<file path="config.mk">
export PLATFORM = asap7
export DESIGN_NAME = mant_mul_seq
export DESIGN_NICKNAME = d
export VERILOG_FILES = /design/src/rtl/mul_pkg.sv /design/src/rtl/add_32bits.sv /design/src/rtl/mant_mul_seq.sv
export SDC_FILE = /design/constraint.sdc
export NUM_CORES = 1
export LEC_CHECK = 0
export ABC_CLOCK_PERIOD_IN_PS = 2960
export BUFFER_PORTS_ARGS = -buffer_cell BUFx3_ASAP7_75t_R
export CAP_MARGIN = 20
export CORE_MARGIN = 1
export CORE_UTILIZATION = 30
export CORNER = TC
export DETAILED_ROUTE_END_ITERATION = 6
export GPL_TIMING_DRIVEN = 0
export PLACE_DENSITY = 0.53
export SYNTH_ARGS = -nofsm -noshare
export SYNTH_HDL_FRONTEND = slang
export SYNTH_SLANG_ARGS = --single-unit
</file>
<file path="constraint.sdc">
# times in ps, capacitances in fF
create_clock -name i_clk -period 2960 [get_ports i_clk]
set_clock_uncertainty 20 [all_clocks]
set_input_delay 148 -clock i_clk [delete_from_list [all_inputs] [get_ports i_clk]]
set_output_delay 148 -clock i_clk [all_outputs]
set_load 5 [all_outputs]
</file>
<file path="src/rtl/mul_pkg.sv">
// Shared types and widths for the floating-point multiplier mantissa path.
package mul_pkg;

   typedef enum logic [1:0] {IDLE, BUSY, DONE} mul_state_e;

   localparam int MANT_W = 24;
   localparam int ADD_W  = 32;

endpackage

</file>
<file path="src/rtl/add_32bits.sv">
// Team 32-bit ripple-carry adder: one full-adder cell per bit, carry rippling LSB to MSB.
module add_32bits (
   input  logic [31:0] i_a,
   input  logic [31:0] i_b,
   input  logic        i_carry,
   output logic [31:0] o_sum,
   output logic        o_carry
);

   logic [32:0] carry;

   assign carry[0] = i_carry;

   for (genvar gi = 0; gi < 32; gi++) begin : g_fa
      assign o_sum[gi]     = i_a[gi] ^ i_b[gi] ^ carry[gi];
      assign carry[gi + 1] = (i_a[gi] & i_b[gi]) | (carry[gi] & (i_a[gi] ^ i_b[gi]));
   end

   assign o_carry = carry[32];

endmodule

</file>
<file path="src/rtl/mant_mul_seq.sv">
// Sequential shift-and-add mantissa multiplier: one multiplier bit per cycle,
// valid/ready on both the operand and product sides.
module mant_mul_seq
   import mul_pkg::*;
#(
   parameter int WIDTH = MANT_W
) (
   input  logic                 i_clk,
   input  logic                 i_rst,
   input  logic                 i_valid,
   output logic                 o_ready,
   input  logic [WIDTH-1:0]     i_mcand,
   input  logic [WIDTH-1:0]     i_mplier,
   output logic                 o_valid,
   input  logic                 i_ready,
   output logic [2*WIDTH-1:0]   o_product
);

   localparam int CNT_W = $clog2(WIDTH + 1);

   mul_state_e       state, state_nxt;
   logic [WIDTH-1:0] mcand_r;
   logic [WIDTH-1:0] acc_hi;
   logic [WIDTH-1:0] mq;
   logic [CNT_W-1:0] cnt;
   logic             last_iter;

   logic [ADD_W-1:0] add_a, add_b, add_sum;
   logic             add_carry;
   logic [WIDTH:0]   sum;
   logic             unused_add;

   // Operands zero-extended into the 32-bit adder; WIDTH <= 31 keeps the sum's top bit in range.
   assign add_a = ADD_W'(acc_hi);
   assign add_b = mq[0] ? ADD_W'(mcand_r) : '0;

   add_32bits u_add (
      .i_a     (add_a),
      .i_b     (add_b),
      .i_carry (1'b0),
      .o_sum   (add_sum),
      .o_carry (add_carry)
   );

   assign sum        = add_sum[WIDTH:0];
   assign unused_add = add_carry ^ (^(add_sum >> (WIDTH + 1)));
   assign last_iter  = (cnt == CNT_W'(WIDTH - 1));

   always_comb begin
      state_nxt = state;
      case (state)
         IDLE:    if (i_valid)   state_nxt = BUSY;
         BUSY:    if (last_iter) state_nxt = DONE;
         DONE:    if (i_ready)   state_nxt = IDLE;
         default: state_nxt = IDLE;
      endcase
   end

   always_ff @(posedge i_clk or posedge i_rst) begin
      if (i_rst) state <= IDLE;
      else       state <= state_nxt;
   end

   always_ff @(posedge i_clk or posedge i_rst) begin
      if (i_rst) begin
         mcand_r <= '0;
         acc_hi  <= '0;
         mq      <= '0;
         cnt     <= '0;
      end else begin
         case (state)
            IDLE: if (i_valid) begin
               mcand_r <= i_mcand;
               acc_hi  <= '0;
               mq      <= i_mplier;
               cnt     <= '0;
            end
            BUSY: begin
               // {acc_hi, mq} <= {sum, mq} >> 1; the retired multiplier bit falls off mq[0]
               acc_hi <= sum[WIDTH:1];
               mq     <= {sum[0], mq[WIDTH-1:1]};
               cnt    <= cnt + 1'b1;
            end
            default: ;
         endcase
      end
   end

   assign o_ready   = (state == IDLE);
   assign o_valid   = (state == DONE);
   assign o_product = {acc_hi, mq};

endmodule
</file>
==> results of run 1 <==
metal layers:
layer / up-vias / part of all wire (%)
M6: 0 / 0
M5: 0 / 3.4
M1: 1593 / -
M3: 265 / 45
M4: 55 / 11
M7: - / 0
M2: 2488 / 40
where the power goes:
part / switching, mW / internal, mW
logic: 0.0728 / 0.0741
registers: 0.0131 / 0.0576
clock network: 0.0109 / 0.0116
total: 0.0968 / 0.143
logic make-up after synthesis:
| family | after synthesis |
|---|---|
| buf+inv | 115 |
| compound gates | 121 |
| flops | 79 |
| other cells | 1 |
| simple gates | 73 |
| fa+ha+maj | 23 |
worst min path at each step:
stage	startpoint	slack, ps	endpoint
floorplan	acc_hi[23]	35	acc_hi[23]
global placement	acc_hi[23]	37	acc_hi[23]
detailed placement	mq[13]	38	mq[13]
CTS	mq[13]	38	mq[13]
global route	mq[13]	39	mq[13]
finish	mq[13]	37	mq[13]
sequential cells by signal, indices dropped and copies added (netlist names):
| signal | count |
|---|---|
| acc_hi | 24 |
| mcand_r | 24 |
| mq | 24 |
| cnt | 5 |
| state | 2 |
area by class of cell:
| type | instances | area share, % |
|---|---|---|
| sequential | 79 | 37.85 |
| multi-input combinational | 217 | 31.01 |
| timing repair buffer | 102 | 11.72 |
| inverter | 87 | 4.938 |
| tie | 79 | 4.367 |
| buffer | 28 | 3.851 |
| tap | 104 | 3.833 |
| clock buffer | 15 | 2.340 |
| clock inverter | 1 | 0.09213 |
cell usage after synthesis, drive strengths merged:
library cell  instances
FA                   23
AO32                 22
TIEHI                 1
OA21                 28
OAI21                 7
AOI21                14
BUF                  28
OR4                   2
OR2                  23
DFFASRHQN            79
AO21                 23
INV                  87
AND2                  3
NOR2                  1
OAI22                 2
AO22                  1
OR3                  17
OA211                24
NAND2                27
through the flow:
stage / hold WS [ps] / util (%) / cells
finish: 36.73 / 39.53 / 712
global placement: 37.29 / 38.34 / 695
global route: 39.15 / 39.53 / 712
floorplan: 35.00 / - / 490
CTS: 37.56 / 39.53 / 712
detailed placement: 38.31 / 38.57 / 696
==> results summary, run 1 <==
The number of buffers created by CTS is 9. The detailed-routed wire length on M4 came out at approximately 150 µm. The timing-limited maximum frequency came out at 0.8291 GHz. The flow ran to the end, and the final reports show no timing, DRC or antenna violations. The CTS tree is built. For the worst setup path, the data arrival time is roughly 1200 ps. Of all nets on the critical path, the largest fanout is 10. By area, the combinational part of the netlist is dominated by compound AO/OA/AOI/OAI gates. The complex-gate fraction of the synthesized area is between 20% and 30%. The worst-case setup slack after placement came out at between 1500 and 2000 ps. The sum of internal, switching and leakage power is around 0.24 mW. The slack of the critical path is roughly 1800 ps. The post-route antenna net violation count is 0. By area the synthesized netlist is led by DFFASRHQNx1_ASAP7_75t_R, FAx1_ASAP7_75t_R, INVx1_ASAP7_75t_R. The fraction of final layout cells with drive strength greater than 1 came out at approximately 39%. The share of synthesized cell area in full adder, half adder and majority cells came out at roughly 7.6%. The M3 global-route usage is approximately an eighth. The number of maximum-capacitance constraint violations is 0. The number of resized instances in the post-cts repair step is 0.

The classification of the worst-slack hold path is reg2reg. Measured against its own limit, the worst slew margin works out to about 59%. The die is approximately 16 µm tall. The portion of the post-synthesis area used by sequential elements is about half. The later pin in the worst-skew pair is clocked with a latency of roughly 65 ps.

Summing the areas of all xor and xnor instances in the mapped netlist gives 0% of the synthesized area. Summing the areas of all and, or, nand and nor instances in the mapped netlist gives 10.82% of the synthesized area. The post-cts hold buffer count is 0. The detailed-route via count is between 4,000 and 5,000. The average footprint of a synthesized cell came out at roughly 0.15 µm². The die area is roughly 270 µm².

The area used by sequential logic in the layout is ~30 µm². Counting flops and latches in the post-synthesis netlist gives between 70 and 80. The critical path is of the reg2reg type. The most congested layer reported by global routing is M2. In this run the worst setup path terminates at acc_hi[22]. For this configuration, the core starts out at a cell density of between 30% and 40%. The cell count after synthesis came out at 412. The total number of clock tree sinks is between 70 and 80. The net total in the final layout is slightly below 700. The largest total area in the synthesized netlist belongs to DFFASRHQNx1_ASAP7_75t_R. The overall overflow remaining after global route is 0. The time the worst path needs with I/O delays and setup is between 1000 and 1500 ps. The post-CTS setup-driven buffer insertion count came out at 0.

In this run the biggest area consumer among cell types represents around half of the synthesized area. The source of the worst register-to-register timing path is mq[0]. The cell area after placement is slightly below 80 µm². The combined buffer and inverter count along the critical path came out at 23. The slew at the pin with the worst max-slew slack came out at between 100 and 150 ps. The number of antenna diodes came out at 0. The final cell area excluding filler cells is 79.13 µm².

In this run, the number of DRC markers left after iteration 0 of detailed routing was 111. In the layout the commonest cells are BUFx3_ASAP7_75t_R, INVx1_ASAP7_75t_R, DFFASRHQNx1_ASAP7_75t_R, TIEHIx1_ASAP7_75t_R, OA21x2_ASAP7_75t_R. The maximum number of pins on one net before global-route repair came out at 41. The end of the worst register-to-register path is acc_hi[22]. The cell area that synthesis handed to floorplanning was ~61 µm². In this run the tool buffered the top-level ports with between 100 and 150 buffer cells. The detailed-placement wirelength estimate is about 1100 µm. The tree is rooted in a BUFx4_ASAP7_75t_R. The via count of the first global-routing pass came to approximately 4,300. For this design the static power due to leakage is 53.93 nW. The die span in x is between 15 and 20 µm. The hold-critical path depth came out at 1. In the finished design, the share of the clock period the worst path needs comes to 40.75%.

The total global-route track usage is between 6 and 7%. The routed design uses 623 µm of M3 wire. The M2 layer wirelength in the final routing is ~560 µm.

Routability-driven placement finished with a final weighted congestion of approximately 0.55. The setup TNS is 0 ps. The wire length of the first global-routing pass is around 2200 µm. The worst setup path is captured at a register. In this run the worst setup path begins at mq[0]. The critical path's largest stage delay came out at between 60 and 70 ps. The number of filler cells placed in the layout came out at about 1,000.

STA classifies the critical path startpoint as a register. The post-detailed-route DRC marker count is 0. The areal power density over the cells came out at roughly 3000 nW/µm². The standard-cell row count came out at 52. The wire length per cell after detailed routing is 1.941 µm.

The CTS H-tree depth is 3. The most frequent cell on the critical path is FAx1_ASAP7_75t_R. After clock tree synthesis, the clock-pin slew on the worst setup and hold paths is ~25 ps. The distinct cell type count after synthesis is 28. The library cell used most frequently in the layout, excluding fill and tap cells, is BUFx3_ASAP7_75t_R. The final count of pins violating max slew came out at 0. The reg2reg setup slack came out at 1754 ps.

For the worst setup path, the data required time is just under 3000 ps. The total count of hold-check failures in the final report is 0. The total wire length is between 1000 and 1500 µm. Setup repair after global routing left no endpoint under its margin. Compared with the post-synthesis result, the final layout area differs by 28.75%. The count of cells along the worst register-to-register path came out at 48. Global routing consumed, on the M4 layer, about 2.4% of the routing resources. The floorplan core area came out at 200.2 µm². The top-level I/O count came out at 102. The critical path depth came out at 48. The M2 demand-to-capacity share in global routing is between 10% and 20%. In the final layout, the multi-input gates occupy about 25 µm².

Dividing the detail-routed via count by the number of cells gives roughly 6.2. The worst-case IR drop observed on VDD is about 0.0005 V. The Yosys warning count came out at 1. The cell type group with the largest total delay on the critical path is adder cells. Counting along the longest clock path gives a buffer depth of 2. Setup violations remaining at the end of the flow were counted as 0. The number of optimization iterations in the first detailed-route pass came out at 4. The slowest stage of the critical path is the FAx1_ASAP7_75t_R cell.
(Power assumes the default switching activity.)
==> run 2, diff against run 1 <==
Settings changed: ABC_CLOCK_PERIOD_IN_PS 2960 to 1180.
Clock period 2960 ps to 1180 ps, I/O delays scaled along.
==> results summary, run 2 (same netlist as run 1, synthesis figures left out) <==
The run finished with clean final reports. The count of nets left with antenna violations once routing finished came out at 0. The timing-limited maximum frequency is about 0.86 GHz.

The wire length per cell after detailed routing came out at approximately 1.9 µm. The area of combinational cells with multiple inputs came out at 24.54 µm². The standard-cell row count is 52.

The maximum number of pins on one net before global-route repair is 41. The static leakage power came out at between 50 and 60 nW. Counting stages on the worst path, the most repeated cell is FAx1_ASAP7_75t_R. The starting utilization of the core area came out at 30.70%. The total wire length is between 1000 and 1500 µm. The first global-routing pass estimated approximately 2200 µm of wire. The slew at the pin with the worst max-slew slack came out at roughly 130 ps. The startpoint identified for the worst register-to-register timing path is mq[0]. The period utilization is between 90 and 100%. Summing all placed instances gives a cell area of about 77 µm². The number of antenna diodes in the final layout is 0. The critical path's largest stage delay came out at about 64 ps. The total count of hold-check failures in the final report came to 0. Setup repair after global routing could not meet its margin everywhere.

Summing internal, switching and leakage power gives ~0.6 mW. The combinational power share came out at slightly above 60%. In this run, flip-flops and latches consume between 20% and 30% of the power. Net switching is around two fifths of the power. In this run the worst path has a maximum fanout of 4. Once layout is complete, the utilization of the core stands at between 40% and 50%. STA classifies the critical path endpoint as a register. The die extent in y is 16.31 µm. The via count of the first global-routing pass came out at 4,408. The overall overflow remaining after global route is 0. The cell chosen for the clock root is BUFx4_ASAP7_75t_R. The post-detailed-route DRC marker count is 0. The clock period could shrink to between 1000 and 1500 ps.

The floorplan core area came out at between 200 and 250 µm². The setup-violating endpoint count in the final report is 0. Across the run, the number of max-cap violations was 0. The die area came out at about 270 µm².

The switching power came out at 0.2440 mW. The worst register-to-register path ends at acc_hi[22]. The internal power of the cells totals around 0.37 mW. The reg2reg setup slack came out at roughly 23 ps. The areal power density over the cells came out at around 7500 nW/µm². The routability congestion estimate is roughly 0.55.

The min-delay analysis places its worst path in the category in2reg. Counting along the longest clock path gives a buffer depth of 2. The library cell used most frequently in the layout, excluding fill and tap cells, is BUFx3_ASAP7_75t_R. In this run the most critical hold path is launched from i_mcand[16]. The peak supply drop came out at approximately 0.0014 V. The number of optimization iterations in the first detailed-route pass came out at 4. In the layout the commonest cells are BUFx3_ASAP7_75t_R, INVx1_ASAP7_75t_R, DFFASRHQNx1_ASAP7_75t_R, TIEHIx1_ASAP7_75t_R, BUFx2_ASAP7_75t_R. The total of buffers placed on input and output ports came out at just over 100. The die span in x came out at between 15 and 20 µm. Counting instances, the worst hold path has a depth of 3. In the final layout, the share of cells above drive strength 1 is between 40% and 50%. The number of violations reported at the end of detailed-routing iteration 0 came out at 84.

TritonCTS built the clock tree. The slowest stage of the critical path is the DFFASRHQNx1_ASAP7_75t_R cell. The area growth from synthesis to layout came out at 33.10%. Across all layers, the routed design uses ~4,500 vias. Measured in cells, the most critical reg-to-reg path has a length of 48. The critical path is of the reg2reg type.

The clock latency reported for the late side of the worst-skew pair came out at between 60 and 70 ps. Data on the critical path is required at its endpoint by between 1000 and 1500 ps. In the routed layout, each cell is associated on average with a via count of about 6. The detailed-placement wirelength estimate is 1061 µm. The clock-pin slew of the registers on the worst-case setup and hold paths came out at about 25 ps.

Summing all non-filler instances in the final layout gives an area of just over 80 µm². The number of clock buffers added by TritonCTS is 9. The clock group share of total power came out at 9.3%. The largest registers in the layout are acc_hi x24, mcand_r x24, mq x24. For this run, the total global-route usage over all layers was measured as under 10%.

The number of filler cells placed in the layout is 1,040. The final count of pins violating max slew is 0. The top-level I/O count came out at between 100 and 150. The clock tree synthesis step divided the H-tree into 3 levels.

STA classifies the critical path startpoint as a register. The net total in the final layout is between 700 and 800. The worst hold slack across all endpoints came out at roughly 9 ps. The worst slew slack as a fraction of its limit is roughly 60%. CTS saw 79 sinks. The area used by sequential logic in the layout came out at about 30 µm². The capture endpoint of the worst hold path is mcand_r[16]. Data on the critical path arrives at its endpoint at approximately 1200 ps.
-- run 2: cell count changes in the layout (fill, tap and decap cells not counted) --
cell                 delta
BUFx6f_ASAP7_75t_R      +1
BUFx12f_ASAP7_75t_R     +1
BUFx2_ASAP7_75t_R      +25
BUFx3_ASAP7_75t_R       +5
-- run 2: cell type report --
cell class                 count  share of cell area (%)
multi-input combinational    217                   30.00
timing repair buffer         134                   14.28
clock inverter                 1                 0.08913
buffer                        28                   4.046
inverter                      87                   4.777
tap                          104                   3.708
clock buffer                  15                   2.264
sequential                    79                   36.61
tie                           79                   4.225
-- run 2: through the flow --
stage | TNS, ps | setup WS [ps] | std cells
after floorplan | 0 | 32.67 | 490
after global placement | -23.71 | -23.71 | 695
after detailed placement | -36.78 | -32.87 | 696
after CTS | 0 | 0.6848 | 740
after global routing | -76.67 | -50.85 | 744
final | 0 | 23.30 | 744
-- run 2: worst max path at each step --
stage / startpoint / end / slack [ps] / cells after the start
2_1_floorplan: mq[0] / acc_hi[22] / 33 / 48
3_3_place_gp: mq[0] / acc_hi[22] / -24 / 48
3_5_place_dp: mq[0] / acc_hi[22] / -33 / 48
4_1_cts: mq[0] / acc_hi[22] / 0.7 / 48
5_1_grt: mq[0] / acc_hi[22] / -51 / 48
6_report: mq[0] / acc_hi[22] / 23 / 48
-- run 2: what timing repair did --
item	in CTS	in global routing
gates resized for setup	4	2
pin swaps	3	3
endpoints found under the setup margin	2	3
hold buffers	27	0
hold endpoints to repair	62	0
setup buffers	1	4
-- run 2: power groups by stage --
stage	registers [mW]	clock network (mW)	logic, mW
after detailed placement	0.180	0	0.371
final	0.177	0.0565	0.377
after global routing	0.181	0.0605	0.396
after floorplan	0.177	0	0.303
after CTS	0.178	0.0576	0.375
after global placement	0.180	0	0.367
-- run 2: critical path, delay by kind of cell (launching register included) --
kind,cells,cell delay (ps)
AOI/OAI and AO/OA,1,20
DFF,1,64
and+or+nand+nor,1,25
adders and majority gates,23,580
buffers and inverters,23,423
-- run 2: metal layers --
metal,wire length [µm],global-route usage (%)
M5,41,1.923
M7,0,0
M2,565,15.97
M6,0,0
M3,635,12.31
M4,146,2.401
==> run 3, diff against run 2 <==
Settings changed: CORE_MARGIN 1 to 1.2.
==> results summary, run 3 (same netlist as run 1, synthesis figures left out) <==
Clock tree synthesis selected as its root buffer the cell BUFx4_ASAP7_75t_R. The cell that appears most often on the critical path is FAx1_ASAP7_75t_R. The time the worst path needs with I/O delays and setup came out at between 1000 and 1500 ps.

The routed design has 1414 µm of wire. The CTS H-tree depth is 3. The critical path data required time came out at around 1200 ps. The worst hold path terminates at mcand_r[9]. In the final layout, the registers with the most flip-flops are acc_hi x24, mcand_r x24, mq x24. OpenSTA, run right after detailed placement, puts the worst setup slack at -32.02 ps.

The run finished with clean final reports. Counting every sink on the clock net gives a little under 80. The reg2reg setup slack is ~26 ps. The clock latency reported for the late side of the worst-skew pair is ~65 ps. The min-delay analysis places its worst path in the category in2reg.

For this run, global-route usage on M3 was measured as 11.68%. The vias per cell is 6.038. The launching element type of the critical path is a register. The total count of hold-check failures in the final report came out at 0.

The count of cells along the worst register-to-register path came out at 48. The final count of pins violating max slew is 0. The number of buffers on the longest clock path is 2. The most congested layer reported by global routing is M2. The slack of the critical path came out at around 26 ps.

Setup repair after global routing could not meet its margin everywhere. In the layout the commonest cells are BUFx3_ASAP7_75t_R, INVx1_ASAP7_75t_R, DFFASRHQNx1_ASAP7_75t_R, TIEHIx1_ASAP7_75t_R, BUFx2_ASAP7_75t_R. For this run, the top clock speed supported by timing is 0.8669 GHz. The worst setup path is captured at a register. The overall overflow remaining after global route is 0.

Of all nets on the critical path, the largest fanout is 4. The detailed-route via count is 4,486. The total of buffers placed on input and output ports is about 100. The number of filler cells placed in the layout is about 1,000. The floorplan core area came out at about 200 µm². The detailed-placement wirelength estimate came out at about 1100 µm. The end-of-flow core utilization is between 40 and 50%. The number of placed instances with taps included is ~700. In this run the most critical hold path is launched from i_mcand[9].

Leaving out fill and tap cells, the most frequent cell in the layout is BUFx3_ASAP7_75t_R. The setup-violating endpoint count in the final report came out at 0. The via count of the first global-routing pass came to 4,396. The total global-route track usage came out at between 6 and 7%.

Headroom to the max-slew limit came out at between 50% and 60%. The post-route antenna net violation count came out at 0. The areal power density over the cells came out at 7472 nW/µm². The peak supply drop came out at 0.001304 V. The die covers 279.3 µm². The detailed router finished its first iteration with 118 violations. During I/O placement, the number of pins put on the boundary was 102. The starting utilization of the core area is 30.70%. The die span in x came out at 16.71 µm. Clock-pin slew was measured on the worst setup and hold paths at around 27 ps. In this run the critical register-to-register path is captured at acc_hi[22].

The number of antenna diodes is 0. For this run, the slowest stage of the critical path takes 63 ps. The die extent in y is between 15 and 20 µm. The area growth from synthesis to layout came out at 33.00%. The routability congestion estimate came out at ~0.53. The net total in the final layout is 709. The wire length of the first global-routing pass came out at roughly 2300 µm. The critical path is of the reg2reg type.

The post-layout instance count excluding filler cells is between 700 and 800. The post-detailed-route DRC marker count came out at 0. The fraction of final layout cells with drive strength greater than 1 is between 40% and 50%. The source of the worst register-to-register timing path is mq[0]. The area used by sequential logic in the layout came out at between 20 and 30 µm². Data arrives at the worst endpoint at between 1000 and 1500 ps. The period utilization is about 98%. The standard-cell row count is 52. The wire length per cell after detailed routing came out at 1.903 µm. The number of optimization iterations in the first detailed-route pass came out at 3. The maximum number of pins on one net before global-route repair is 41. The number of maximum-capacitance constraint violations came out at 0. The static leakage power is between 50 and 60 nW. Global routing consumed, on the M2 layer, between 15 and 20% of the routing resources. Setup total negative slack on the finished layout was measured at 0 ps. Global routing used under 10% of the available M4 tracks. The area of combinational cells with multiple inputs came out at ~25 µm². Counting the buffers created by CTS gives 9. At the pin with the least slew margin, the transition time is roughly 140 ps. The master of the slowest instance on the critical path is DFFASRHQNx1_ASAP7_75t_R.

The CTS tree is built. The worst hold slack across all endpoints came out at around 8.0 ps. The hold-critical path depth is 3.
-- run 3: cell types whose count changed in the layout (fill, tap and decap cells not counted), sizes merged --
cell / before / now
INV: 88 / 90
BUF: 177 / 174
-- run 3: worst max path at each step --
stage,slack (ps),startpoint,cells past startpoint,end
4_1_cts,2,mq[0],48,acc_hi[22]
3_3_place_gp,-24,mq[0],48,acc_hi[22]
3_5_place_dp,-32,mq[0],48,acc_hi[22]
5_1_grt,-41,mq[0],48,acc_hi[22]
2_1_floorplan,33,mq[0],48,acc_hi[22]
6_report,26,mq[0],48,acc_hi[22]
-- run 3: metrics by stage --
step / cell area [µm²] / power, mW
final: 81.74 / 0.6107
after global routing: 81.74 / 0.6369
after CTS: 81.33 / 0.6121
after detailed placement: 77.20 / 0.5516
after global placement: 76.73 / 0.5478
after floorplan: 64.87 / 0.4792
-- run 3: layout make-up --
class,count,area share [%]
Sequential cell,79,36.64
Multi-Input combinational cell,217,30.02
Timing Repair Buffer,133,14.18
Inverter,87,4.781
Tie cell,79,4.228
Buffer,28,4.049
Tap cell,104,3.710
Clock buffer,13,2.087
Clock inverter,3,0.3032
-- run 3: critical path: cells and delay by family (launching register included) --
kind	cells	cell delay, ps
AO/OA/AOI/OAI	1	20
adder cells (fa/ha/maj)	23	578
buffers and inverters	23	424
flip-flops	1	63
AND/OR/NAND/NOR	1	25
-- run 3: timing repair --
item                       4_1_cts  5_1_grt
hold buffers                    27        0
setup endpoints to repair        2        3
hold endpoints to repair        55        0
setup buffers                    1        3
resized for setup                4        2
pin swaps                        3        3
-- run 3: power breakdown --
group / total [mW] / switching, mW / internal [mW]
Combinational: 0.376 / 0.184 / 0.192
Clock: 0.0570 / 0.0286 / 0.0284
Sequential: 0.177 / 0.0330 / 0.144
-- run 3: routing by layer --
metal	share of wire (%)	wire length, µm
M7	0	0
M6	0	0
M5	3.2	45
M4	9.0	127
M3	45	638
M2	43	602
